## src/rtl/ring_buffer_reader.sv

```systemverilog
// Read side of a single-clock circular buffer: walks rd_ptr toward wr_ptr, issues
// registered-read RAM accesses and streams the words out through a 2-entry queue.
module ring_buffer_reader #(
  parameter int DATA_WIDTH = 32,
  parameter int ADDR_WIDTH = 3
) (
  input  logic                  clk,
  input  logic                  aclr,
  input  logic [ADDR_WIDTH:0]   wr_ptr,
  input  logic                  flush,
  output logic [ADDR_WIDTH-1:0] ram_rdaddress,
  input  logic [DATA_WIDTH-1:0] ram_q,
  output logic [ADDR_WIDTH:0]   rd_ptr,
  output logic [DATA_WIDTH-1:0] out_data,
  output logic                  out_valid,
  input  logic                  out_ready,
  output logic [ADDR_WIDTH:0]   level,
  output logic                  ovf_err
);

  localparam logic [ADDR_WIDTH:0] DEPTH = {1'b1, {ADDR_WIDTH{1'b0}}};

  logic [ADDR_WIDTH:0]   rd_ptr_q, rd_ptr_d;
  logic [1:0]            qcount_q, qcount_d;
  logic                  inflight_q, inflight_d;
  logic [DATA_WIDTH-1:0] head_q, head_d;
  logic [DATA_WIDTH-1:0] tail_q, tail_d;
  logic                  ovf_q, ovf_d;
  logic                  pop;
  logic                  issue;
  logic [2:0]            occ;

  // Stream handshake: a word transfers on every edge where out_valid && out_ready;
  // while out_ready is low, out_valid and out_data stay put.
  assign out_valid     = (qcount_q != 2'd0);
  assign out_data      = head_q;
  assign rd_ptr        = rd_ptr_q;
  assign ram_rdaddress = rd_ptr_q[ADDR_WIDTH-1:0];
  assign level         = wr_ptr - rd_ptr_q;
  assign ovf_err       = ovf_q;
  assign pop           = out_valid && out_ready;

  // occ is the queue occupancy after this edge if nothing new is issued.
  assign occ   = {1'b0, qcount_q} + {2'b00, inflight_q} - {2'b00, pop};
  assign issue = (level != '0) && !flush && (occ < 3'd2);

  always_comb begin
    rd_ptr_d   = rd_ptr_q;
    qcount_d   = qcount_q;
    inflight_d = 1'b0;
    head_d     = head_q;
    tail_d     = tail_q;
    ovf_d      = ovf_q | (level > DEPTH);
    if (flush) begin
      rd_ptr_d = wr_ptr;
      qcount_d = 2'd0;
    end else begin
      if (issue) rd_ptr_d = rd_ptr_q + 1'b1;
      inflight_d = issue;
      qcount_d   = occ[1:0];
      if (pop && (qcount_q == 2'd2)) head_d = tail_q;
      // Returning data lands in whichever slot is the first free one after the pop.
      if (inflight_q) begin
        if ((qcount_q == 2'd0) || ((qcount_q == 2'd1) && pop)) head_d = ram_q;
        else tail_d = ram_q;
      end
    end
  end

  always_ff @(posedge clk or posedge aclr) begin
    if (aclr) begin
      rd_ptr_q   <= '0;
      qcount_q   <= 2'd0;
      inflight_q <= 1'b0;
      head_q     <= '0;
      tail_q     <= '0;
      ovf_q      <= 1'b0;
    end else begin
      rd_ptr_q   <= rd_ptr_d;
      qcount_q   <= qcount_d;
      inflight_q <= inflight_d;
      head_q     <= head_d;
      tail_q     <= tail_d;
      ovf_q      <= ovf_d;
    end
  end

endmodule

```

## config.mk

```make
export PLATFORM = asap7
export DESIGN_NAME = ring_buffer_reader
export DESIGN_NICKNAME = d
export VERILOG_FILES = /design/src/rtl/ring_buffer_reader.sv
export SDC_FILE = /design/constraint.sdc
export NUM_CORES = 1
export LEC_CHECK = 0
export ABC_AREA = 1
export ABC_CLOCK_PERIOD_IN_PS = 980
export BUFFER_PORTS_ARGS = -buffer_cell BUFx2_ASAP7_75t_R
export CELL_PAD_IN_SITES_DETAIL_PLACEMENT = 0
export CELL_PAD_IN_SITES_GLOBAL_PLACEMENT = 1
export CORE_ASPECT_RATIO = 1.4
export CORE_MARGIN = 3
export CORE_UTILIZATION = 48
export CORNER = WC
export DETAILED_ROUTE_END_ITERATION = 8
export PLACE_DENSITY_LB_ADDON = 0.1
export SKIP_CTS_REPAIR_TIMING = 1
export SYNTH_ARGS = -nofsm -noshare
export SYNTH_HDL_FRONTEND = slang
export SYNTH_SLANG_ARGS = --single-unit
```

## constraint.sdc

```tcl
# times in ps, capacitances in fF
create_clock -name clk -period 980 [get_ports clk]
set_input_delay 196 -clock clk [delete_from_list [all_inputs] [get_ports clk]]
set_output_delay 196 -clock clk [all_outputs]
set_load 10 [all_outputs]
```

Word-level counts from Yosys, hierarchy flattened
Index checks and enable logic that the tools add are counted.
- flip-flop bits (word level): 72
- bits of input ports: 40
- output and inout bits: 45
- logic and storage cells: 36
- add/subtract/negate cells: 4
- magnitude comparators: 2
- equal/unequal tests: 2
- mux-type cells: 7
- bitwise logic cells: 3
- reductions and logical operators: 12
- operators with widths (operator ; count):
    $mux 32 ; 3
    $mux 4 ; 2
    $logic_and 1x1->1 ; 5
    $add 4x1->4 const B ; 1
    $gt 4x4->1 const B ; 1
    $reduce_bool 2->1 ; 2
    $reduce_bool 4->1 ; 1
    $sub 4x4->4 ; 1
    $add 2x1->3 ; 1
    $lt 3x2->1 const B ; 1
    $reduce_and 3->1 ; 1
    $sub 3x1->3 ; 1
    $eq 2x1->1 const B ; 1
    $eq 2x2->1 const B ; 1
    $logic_not 2->1 ; 1
    $mux 2 ; 1
    $not 1->1 ; 2
    $logic_not 1->1 ; 1
    $logic_or 1x1->1 ; 1
    $mux 1 ; 1
    $or 1x1->1 ; 1

Depth between registers and ports, before layout
Gate-level depths: netlist of run 1.
- depth in word-level cells: 7
- depth in mapped cells: 10
- depth with buffers taken out: 9

Worst setup path before layout of run 1
Ideal clock, no wire load.
- kind: reg2reg
- start: register rd_ptr_q[1] (netlist: rd_ptr[1])
- end: register rd_ptr_q[1] (netlist: rd_ptr[1])
- arrival: 865.4 ps
- required time: 943.4 ps
- setup slack: 78.1 ps
- stages on the path, launching flop included: 11
- path buffers: 1
- clock period less this slack: 901.9 ps
- cell sequence: DFFASRHQNx1 -> BUFx3 -> INVx1 -> FAx1 -> INVx1 -> NAND2x1 -> AOI21x1 -> OAI21x1 -> AOI21x1 -> NAND2x1 -> NAND2x2
- word-level cells in the longest chain between the ends: 5
- elaborated cells on any way between the ends: 8
- ends and longest elaborated chain (item ; RTL line ; text):
    start, declared ; 23 ; logic [ADDR_WIDTH:0] rd_ptr_q, rd_ptr_d;
    start signal, assigned ; 79 ; rd_ptr_q <= rd_ptr_d;
    $sub 4x4->4 ; 39 ; assign level = wr_ptr - rd_ptr_q;
    net level[1] ; 17 ; output logic [ADDR_WIDTH:0] level,
    $reduce_bool 4->1 ; 45 ; assign issue = (level != '0) && !flush && (occ < 3'd2);
    $logic_and 1x1->1 (2 in a row) ; 45 ;
    $reduce_bool 2->1 (no line) ; -- ;
The timed path passes the listed nets, and every way through them passes these cells. The select of a mux whose other input is x is not followed.
A chain may end at the register's enable or synchronous reset.

Worst setup path in the final report of run 1
- start: register rd_ptr_q[1] (netlist: rd_ptr[1])
- end: output port level[2]
- word-level cells in the longest chain between the ends: 1
- ends and longest elaborated chain (item ; RTL line):
    $sub 4x4->4 ; 39
    end, declared ; 17
No other way between the ends.

==> results of run 1 <==
-- layer usage --
| layer | vias up | routed length (µm) |
|---|---|---|
| M4 | 63 | 147 |
| M5 | 0 | 96 |
| M3 | 205 | 546 |
| M7 | - | 0 |
| M1 | 1520 | - |
| M2 | 2081 | 419 |
| M6 | 0 | 0 |
-- power by group through the flow --
stage | Sequential, mW | Clock (mW) | Combinational, mW
2_1_floorplan | 0.122 | 0 | 0.135
4_1_cts | 0.123 | 0.0525 | 0.160
6_report | 0.122 | 0.0518 | 0.157
5_1_grt | 0.124 | 0.0547 | 0.165
3_5_place_dp | 0.124 | 0 | 0.159
3_3_place_gp | 0.124 | 0 | 0.158
-- placed cells by master, fill, tap and decap left out, types with 8 or more instances in the layout --
master / n
BUFx2: 88
INVx1: 80
DFFASRHQNx1: 72
TIEHIx1: 72
NAND2x1: 49
AND3x1: 35
AO21x1: 34
AO22x1: 32
OA21x2: 32
BUFx4: 9
AOI21x1: 8
-- critical path: stages, from the launching register on --
cell and delay [ps]:
DFFASRHQNx1 133, INVx1 70, FAx1 65, INVx1 27, NAND2x1 29, AND2x2 34
BUFx2 56
-- path summary, 6_finish.rpt --
check / from / endpoint / slack [ps] / cells after the start
setup / recovery: rd_ptr[1] / level[2] / 276 / 6
hold reg to reg: ovf_err / ovf_err / 82 / 1
min in group asynchronous: aclr / out_data[19] / 137 / 2
max in group asynchronous: aclr / out_data[26] / 623 / 3
hold / removal: ovf_err / ovf_err / 82 / 1
setup reg to reg: qcount_q[0] / out_data[14] / 346 / 6
-- cell type report --
cell class                      count  area share
Multi-Input combinational cell    226       0.338
Clock buffer                       14      0.0264
Tap cell                           92      0.0392
Sequential cell                    72       0.399
Tie cell                           72      0.0460
Clock inverter                      2     0.00277
Inverter                           83      0.0539
Timing Repair Buffer               88      0.0944
-- cells by family (layout without fill, tap and decap cells) --
group | after synthesis | after routing | share of synthesized area
compound gates | 117 | 117 | 0.225
buf+inv | 114 | 187 | 0.112
simple gates | 103 | 103 | 0.165
flops | 72 | 72 | 0.480
xor+xnor | 5 | 5 | 0.0141
fa+ha+maj | 1 | 1 | 0.00359
other cells | 1 | 72 | 0.000770
-- registers in the layout, summed over array words and instances (netlist names) --
name        cells
tail_q         32
inflight_q      1
out_data       32
rd_ptr          4
qcount_q        2
ovf_err         1
-- stage by stage --
| stage | setup slack (ps) | util | power, mW |
|---|---|---|---|
| 3_5_place_dp | 241 | 0.586 | 0.283 |
| 2_1_floorplan | 78.1 | - | 0.257 |
| 4_1_cts | 271 | 0.604 | 0.335 |
| 6_report | 276 | 0.604 | 0.332 |
| 3_3_place_gp | 243 | 0.586 | 0.282 |
| 5_1_grt | 253 | 0.604 | 0.345 |
==> impl_metrics.json, run 1 <==
{
  "m4_usage": 0.0285,
  "fin_nets": 593,
  "grt_pass1_vias": 3585,
  "drtPass1Iterations": 4,
  "ant_nets": 0,
  "clkPwrFrac": 0.156,
  "wl_mm": 1.21,
  "sw_frac_of_total": 0.428,
  "drive_above_1_share": 0.284,
  "m2_usage": 0.102,
  "ys_seq_elements": 72,
  "grt_first_pass_wirelength_mm": 1.88,
  "regArea_um2": 27.3,
  "tightestPinTransition_ps": 277,
  "period_needed_ps": 704,
  "relSlewSlack": 0.135,
  "cts.reportedPaths.clkPinSlew_ps": 34,
  "die_x_um": 15.2,
  "clockBufferDepth": 2,
  "die_h_um": 18.9,
  "dieArea_um2": 287,
  "final_max_slew_viol_count": 0,
  "n_antenna_cell": 0,
  "numCtsBuffers": 9,
  "required_ps": 784,
  "end_kind": "primary output",
  "status": "complete, no violations",
  "switchingPower_mw": 0.142,
  "grt.busiest_layer": "M2",
  "dp.cells": 633,
  "cp_max_fo": 7,
  "final_cells": 649,
  "seq_power_share": 0.369,
  "async_flop_share": 1.00,
  "cts_tree": "done",
  "dp_hpwl_um": 883,
  "multi_input_area_um2": 23.2,
  "yosysTopAreaCell": "DFFASRHQNx1",
  "powerDensity_mw_per_mm2": 4850,
  "clock_sinks": 72,
  "m3_usage": 0.0917,
  "fmax_ghz": 1.42,
  "insertion_delay_ps": 91,
  "synth_cells": 413,
  "synth_area_um2": 56.8,
  "place_area_um2": 66.4,
  "drc": 0,
  "grt_use_total": 0.0511,
  "rsz0062_at_grt": "false",
  "boundaryPins": 85,
  "synth_most_common_cell": "INVx1",
  "yosysSeqAreaShare": 0.480,
  "finalSetupTns_ps": 0,
  "synth_top_area_frac": 0.480,
  "hold_viol": 0,
  "combPwrFrac": 0.474,
  "wire_per_inst_um": 1.86,
  "h-tree-depth": 3,
  "syn2layout_area_growth_pct": 20.4,
  "p_leak_nw": 569,
  "vias_per_cell": 5.96,
  "synth_common_cells": "INVx1, DFFASRHQNx1, NAND2x1",
  "first_iter_violations": 99,
  "core_um2": 113,
  "path_class": "flop to primary output",
  "fillCellCount": 670,
  "synthFlopType": "DFFASRHQNx1",
  "synth_warnings": 1,
  "synth_cell_types": 26,
  "routabilityCongestion": 0.527,
  "synth_area_leaders": "DFFASRHQNx1, NAND2x1, AO22x1, INVx1, OA21x2",
  "start_util": 0.501,
  "row_count": 46,
  "cap_violations": 0,
  "vdd.ir_drop.worst_mv": 1.34,
  "hold_path_class": "flop to flop",
  "overflow": 0,
  "clockRootBuffer": "BUFx4",
  "cp.arrival_ps": 508,
  "route.vias.total": 3869,
  "port_buffers": 84,
  "hold_ws_ps": 82.1,
  "finalSetupViolCount": 0,
  "grt_max_degree": 65,
  "avgSynthCellArea_um2": 0.138,
  "power.internal_mw": 0.189,
  "final.setup_skew_ps": 5.15,
  "crit_path_start_kind": "flop",
  "fin_area_um2": 68.4,
  "period_share": 0.718
}
No activity file was read; power rests on OpenSTA's default activity.
==> run 2: changes to the inputs <==
--- a/config.mk
+++ b/config.mk
@@ -5,14 +5,14 @@
 export SDC_FILE = /design/constraint.sdc
 export NUM_CORES = 1
 export LEC_CHECK = 0
-export ABC_AREA = 1
-export ABC_CLOCK_PERIOD_IN_PS = 980
+export ABC_AREA = 0
+export ABC_CLOCK_PERIOD_IN_PS = 580
 export BUFFER_PORTS_ARGS = -buffer_cell BUFx2_ASAP7_75t_R
 export CELL_PAD_IN_SITES_DETAIL_PLACEMENT = 0
 export CELL_PAD_IN_SITES_GLOBAL_PLACEMENT = 1
 export CORE_ASPECT_RATIO = 1.4
 export CORE_MARGIN = 3
-export CORE_UTILIZATION = 48
+export CORE_UTILIZATION = 40
 export CORNER = WC
 export DETAILED_ROUTE_END_ITERATION = 8
 export PLACE_DENSITY_LB_ADDON = 0.1
==> constraint.sdc (replaced) <==
# times in ps, capacitances in fF
create_clock -name clk -period 580 [get_ports clk]
set_input_delay 116 -clock clk [delete_from_list [all_inputs] [get_ports clk]]
set_output_delay 116 -clock clk [all_outputs]
set_load 10 [all_outputs]
==> impl_metrics.json, run 2 <==
{
  "numCtsBuffers": 9,
  "sw_frac_of_total": 0.448,
  "status": "complete, no violations",
  "synth_area_um2": 54.9,
  "path_cells": "OA211x2 > OR3x1 > XNOR2x1 > INVx5 > BUFx6f",
  "row_count": 50,
  "required_ps": 464,
  "clock_sinks": 72,
  "route.vias.total": 3895,
  "start_util": 0.414,
  "finalSetupTns_ps": 0,
  "tightestPinTransition_ps": 195,
  "powerDensity_mw_per_mm2": 8810,
  "synth_top_area_frac": 0.497,
  "relSlewSlack": 0.389,
  "synthFlopType": "DFFASRHQNx1",
  "h-tree-depth": 3,
  "syn2layout_area_growth_pct": 23.9,
  "dieArea_um2": 316,
  "synth_cell_types": 32,
  "ys_seq_elements": 72,
  "fin_nets": 559,
  "switchingPower_mw": 0.268,
  "insertion_delay_ps": 92,
  "overflow": 0,
  "most-common-layout-cells": "BUFx2, INVx1, DFFASRHQNx1, TIEHIx1, OA21x2",
  "grt_first_pass_wirelength_mm": 2.02,
  "design_power_total_mw": 0.600,
  "die_x_um": 15.9,
  "routed.top_layer": "M5",
  "vdd.ir_drop.worst_mv": 2.56,
  "crit_path_top_delay_cell": "DFFASRHQNx1",
  "grt_pass1_vias": 3637,
  "finalSetupViolCount": 0,
  "yosysTopAreaCell": "DFFASRHQNx1",
  "cp_num_buf_inv": 2,
  "synth_common_cells": "INVx1, DFFASRHQNx1, OA21x2",
  "crit_path_start_kind": "flop",
  "core_um2": 133,
  "synth_warnings": 1,
  "seq_power_share": 0.369,
  "cts.reportedPaths.clkPinSlew_ps": 39,
  "drc": 0,
  "drtPass1Iterations": 4,
  "fmax_ghz": 1.75,
  "wl_mm": 1.31,
  "yosysSeqAreaShare": 0.497,
  "wire_per_inst_um": 2.11,
  "die_h_um": 19.9,
  "synth_cells": 367,
  "synth_most_common_cell": "INVx1",
  "combPwrFrac": 0.493,
  "grt_use_total": 0.0502,
  "vias_per_cell": 6.25,
  "routabilityCongestion": 0.520,
  "hold_viol": 0,
  "cp_max_fo": 8,
  "final.setup_skew_ps": 6.54,
  "final_max_slew_viol_count": 0,
  "drive_above_1_share": 0.327,
  "drt-m2-wl_um": 470,
  "grt_max_degree": 65,
  "n_antenna_cell": 0,
  "p_leak_nw": 577,
  "rsz0062_at_grt": "true",
  "worst_path_largest_cell_delay_ps": 128,
  "hold_path_class": "input port to flop",
  "cap_violations": 0,
  "cts_tree": "done",
  "path_delay_family": "flip-flops",
  "boundaryPins": 85,
  "clkPwrFrac": 0.138,
  "power.internal_mw": 0.331,
  "period_needed_ps": 573,
  "dp_hpwl_um": 933,
  "port_buffers": 84,
  "first_iter_violations": 102,
  "clockBufferDepth": 2,
  "end_kind": "primary output",
  "clockRootBuffer": "BUFx4",
  "period_share": 0.987,
  "async_flop_share": 1.00,
  "synth_area_leaders": "DFFASRHQNx1, AOI22x1, OAI22x1, OA21x2, INVx1",
  "ant_nets": 0,
  "route.m3.wl_um": 583,
  "path_class": "flop to primary output",
  "routed-wl-m4_um": 156,
  "cp.arrival_ps": 457,
  "avgSynthCellArea_um2": 0.150,
  "final_common_cell": "BUFx2"
}
==> run 2: changes by cell type in the layout (fill, tap and decap cells not counted), sizes merged, moves of 9 or more <==
cell and delta:
AO22 -31, OAI22 +31, AO21 -30, AOI22 +30, AND3 -27, NAND2 -20, BUF +9, OR3 +9
==> run 2: cell families after synthesis <==
family | Yosys count | synth area share
adders and majority gates | 1 | 0.00372
and+or+nand+nor | 64 | 0.107
AOI/OAI and AO/OA | 117 | 0.272
xor gates and xnor gates | 5 | 0.0151
DFF | 72 | 0.497
buffers and inverters | 107 | 0.104
other | 1 | 0.000796
==> run 2: worst paths after layout <==
kind                               from           end  slack (ps)  cells after the start
max in group asynchronous          aclr    tail_q[13]         355                      3
hold reg to reg            out_data[19]  out_data[19]          81                      1
setup reg to reg              rd_ptr[1]     rd_ptr[0]          95                      8
min in group asynchronous          aclr  out_data[26]          59                      2
setup / recovery              rd_ptr[2]      level[3]           7                      5
hold / removal                ram_q[25]  out_data[25]          53                      3
==> run 2: through the flow <==
step	hold WS, ps	utilization	worst slack, ps	std cells	instance area (µm²)
2_1_floorplan	80.0	-	-219	438	58.1
3_3_place_gp	82.6	0.497	69.2	604	65.9
3_5_place_dp	82.6	0.497	67.3	604	65.9
4_1_cts	50.5	0.510	-22.2	620	67.7
5_1_grt	47.5	0.513	-9.09	623	68.1
6_report	52.6	0.513	7.46	623	68.1
==> run 2: routing by layer <==
layer	vias up	track usage
M2	2201	0.103
M5	0	0.0260
M1	1445	-
M7	-	0
M6	0	0
M3	187	0.0897
M4	62	0.0295
==> run 2: cell type report <==
type | instances | area [µm²]
fill | 763 | 64.6
sequential | 72 | 27.3
multi-input combinational | 187 | 21.9
timing repair buffer | 98 | 7.48
inverter | 78 | 3.53
tie | 72 | 3.15
tap | 100 | 2.92
clock buffer | 13 | 1.57
clock inverter | 3 | 0.262
==> run 2: power by group through the flow <==
stage / Combinational (mW) / Sequential [mW] / Clock (mW)
floorplan: 0.246 / 0.220 / 0
global placement: 0.292 / 0.224 / 0
detailed placement: 0.294 / 0.225 / 0
CTS: 0.295 / 0.222 / 0.0844
global route: 0.310 / 0.225 / 0.0879
finish: 0.295 / 0.221 / 0.0827
==> run 2: tightest hold or removal path: stages <==
cell and delay, ps:
BUFx2 26, AOI22x1 17, OAI22x1 14
==> run 3: changes to the inputs <==
==> constraint.sdc (replaced) <==
# times in ps, capacitances in fF
create_clock -name clk -period 580 [get_ports clk]
set_input_delay 145 -clock clk [delete_from_list [all_inputs] [get_ports clk]]
set_output_delay 145 -clock clk [all_outputs]
set_load 10 [all_outputs]
==> impl_metrics.json, run 3 (synthesized netlist as in run 2, its figures left out) <==
{
  "status": "complete, no violations",
  "min_to": "out_data[8]",
  "route.m3.wl_um": 565,
  "h-tree-depth": 3,
  "path_class": "flop to primary output",
  "cp.arrival_ps": 428,
  "wl_mm": 1.30,
  "final_max_slew_viol_count": 0,
  "period_needed_ps": 573,
  "start_util": 0.414,
  "n_antenna_cell": 0,
  "drt-m2-wl_um": 467,
  "relSlewSlack": 0.225,
  "final.setup_skew_ps": 5.52,
  "sw_frac_of_total": 0.447,
  "power.internal_mw": 0.333,
  "drtPass1Iterations": 4,
  "ff2ff_setup_slack_ps": 110,
  "clkPwrFrac": 0.127,
  "most-common-layout-cells": "BUFx2, INVx1, DFFASRHQNx1, TIEHIx1, OA21x2",
  "die_x_um": 15.9,
  "route.vias.total": 3927,
  "port_buffers": 84,
  "seq_power_share": 0.366,
  "core_um2": 133,
  "finalSetupViolCount": 0,
  "fmax_ghz": 1.74,
  "drive_above_1_share": 0.338,
  "drc": 0,
  "cts_tree": "done",
  "numCtsBuffers": 9,
  "grt_use_total": 0.0493,
  "dieArea_um2": 316,
  "worstHoldStart": "ram_q[8]",
  "period_share": 0.988,
  "cap_violations": 0,
  "rsz0062_at_grt": "true",
  "first_iter_violations": 65,
  "fillCellCount": 762,
  "vdd.ir_drop.worst_mv": 2.88,
  "powerDensity_mw_per_mm2": 8770,
  "hold_ws_ps": 82.5,
  "reg2reg_to": "rd_ptr[1]",
  "hold_viol": 0,
  "switchingPower_mw": 0.269,
  "hold_path_class": "input port to flop",
  "dp_hpwl_um": 927,
  "crit_path_start_kind": "flop",
  "clock_sinks": 72,
  "pre_cts_slack_ps": 23.3,
  "p_leak_nw": 586,
  "clockRootBuffer": "BUFx4",
  "boundaryPins": 85,
  "fin_nets": 568,
  "tightestPinTransition_ps": 248,
  "cts.reportedPaths.clkPinSlew_ps": 36,
  "cp_max_fo": 7,
  "combPwrFrac": 0.507,
  "overflow": 0,
  "clockBufferDepth": 2,
  "grt_pass1_vias": 3526,
  "ant_nets": 0,
  "timing.rr.start": "rd_ptr[0]",
  "row_count": 50,
  "vias_per_cell": 6.21,
  "hold-path-cell-count": 3,
  "syn2layout_area_growth_pct": 25.1,
  "end_kind": "primary output",
  "grt_first_pass_wirelength_mm": 1.96,
  "final_common_cell": "BUFx2",
  "required_ps": 435,
  "reg2regPathDepth": 8,
  "design_power_total_mw": 0.603,
  "insertion_delay_ps": 91,
  "grt_max_degree": 49,
  "setup_ws_ps": 6.78,
  "routed-wl-m4_um": 163,
  "wire_per_inst_um": 2.05,
  "die_h_um": 19.9,
  "routabilityCongestion": 0.532
}
[run 3: per-layer routing]
metal	vias to the layer above	global-route usage	part of all wire
M1	1462	-	-
M5	0	0.0250	0.076
M7	-	0	0
M6	0	0	0
M4	59	0.0327	0.13
M2	2207	0.102	0.36
M3	199	0.0853	0.44
[run 3: power groups by stage]
stage | Sequential [mW] | Combinational (mW) | Clock [mW]
final | 0.221 | 0.305 | 0.0766
after global routing | 0.224 | 0.320 | 0.0818
after CTS | 0.223 | 0.296 | 0.0781
after detailed placement | 0.226 | 0.295 | 0
after global placement | 0.225 | 0.293 | 0
after floorplan | 0.220 | 0.246 | 0
[run 3: final cells by class]
cell class	count	area [µm²]	area share
Clock buffer	12	1.37	0.0199
Clock inverter	4	0.321	0.00467
Inverter	78	3.53	0.0513
Multi-Input combinational cell	187	21.9	0.318
Sequential cell	72	27.3	0.397
Tap cell	100	2.92	0.0424
Tie cell	72	3.15	0.0458
Timing Repair Buffer	107	8.28	0.121
[run 3: metrics by stage]
| step | instance area [µm²] | TNS (ps) | instances | utilization |
|---|---|---|---|---|
| final | 68.7 | 0 | 632 | 0.518 |
| after global routing | 68.7 | -19.6 | 632 | 0.518 |
| after CTS | 67.7 | -142 | 622 | 0.510 |
| after detailed placement | 66.0 | 0 | 606 | 0.497 |
| after global placement | 66.0 | 0 | 606 | 0.497 |
| after floorplan | 58.1 | -1397 | 438 | - |
[run 3: critical path, stage by stage, from the launching register on]
cell and delay [ps]:
DFFASRHQNx1 84, BUFx3 39, INVx3 20, FAx1 45
XNOR2x1 45, XNOR2x2 64, BUFx6f 38
[run 3: worst max path at each step]
stage                   start  cells past startpoint         to
detailed placement  wr_ptr[0]                      6   level[2]
global route        rd_ptr[0]                      5   level[2]
finish              rd_ptr[1]                      6   level[2]
global placement    wr_ptr[0]                      6   level[2]
floorplan           rd_ptr[1]                      5  rd_ptr[0]
CTS                 rd_ptr[1]                      5   level[3]
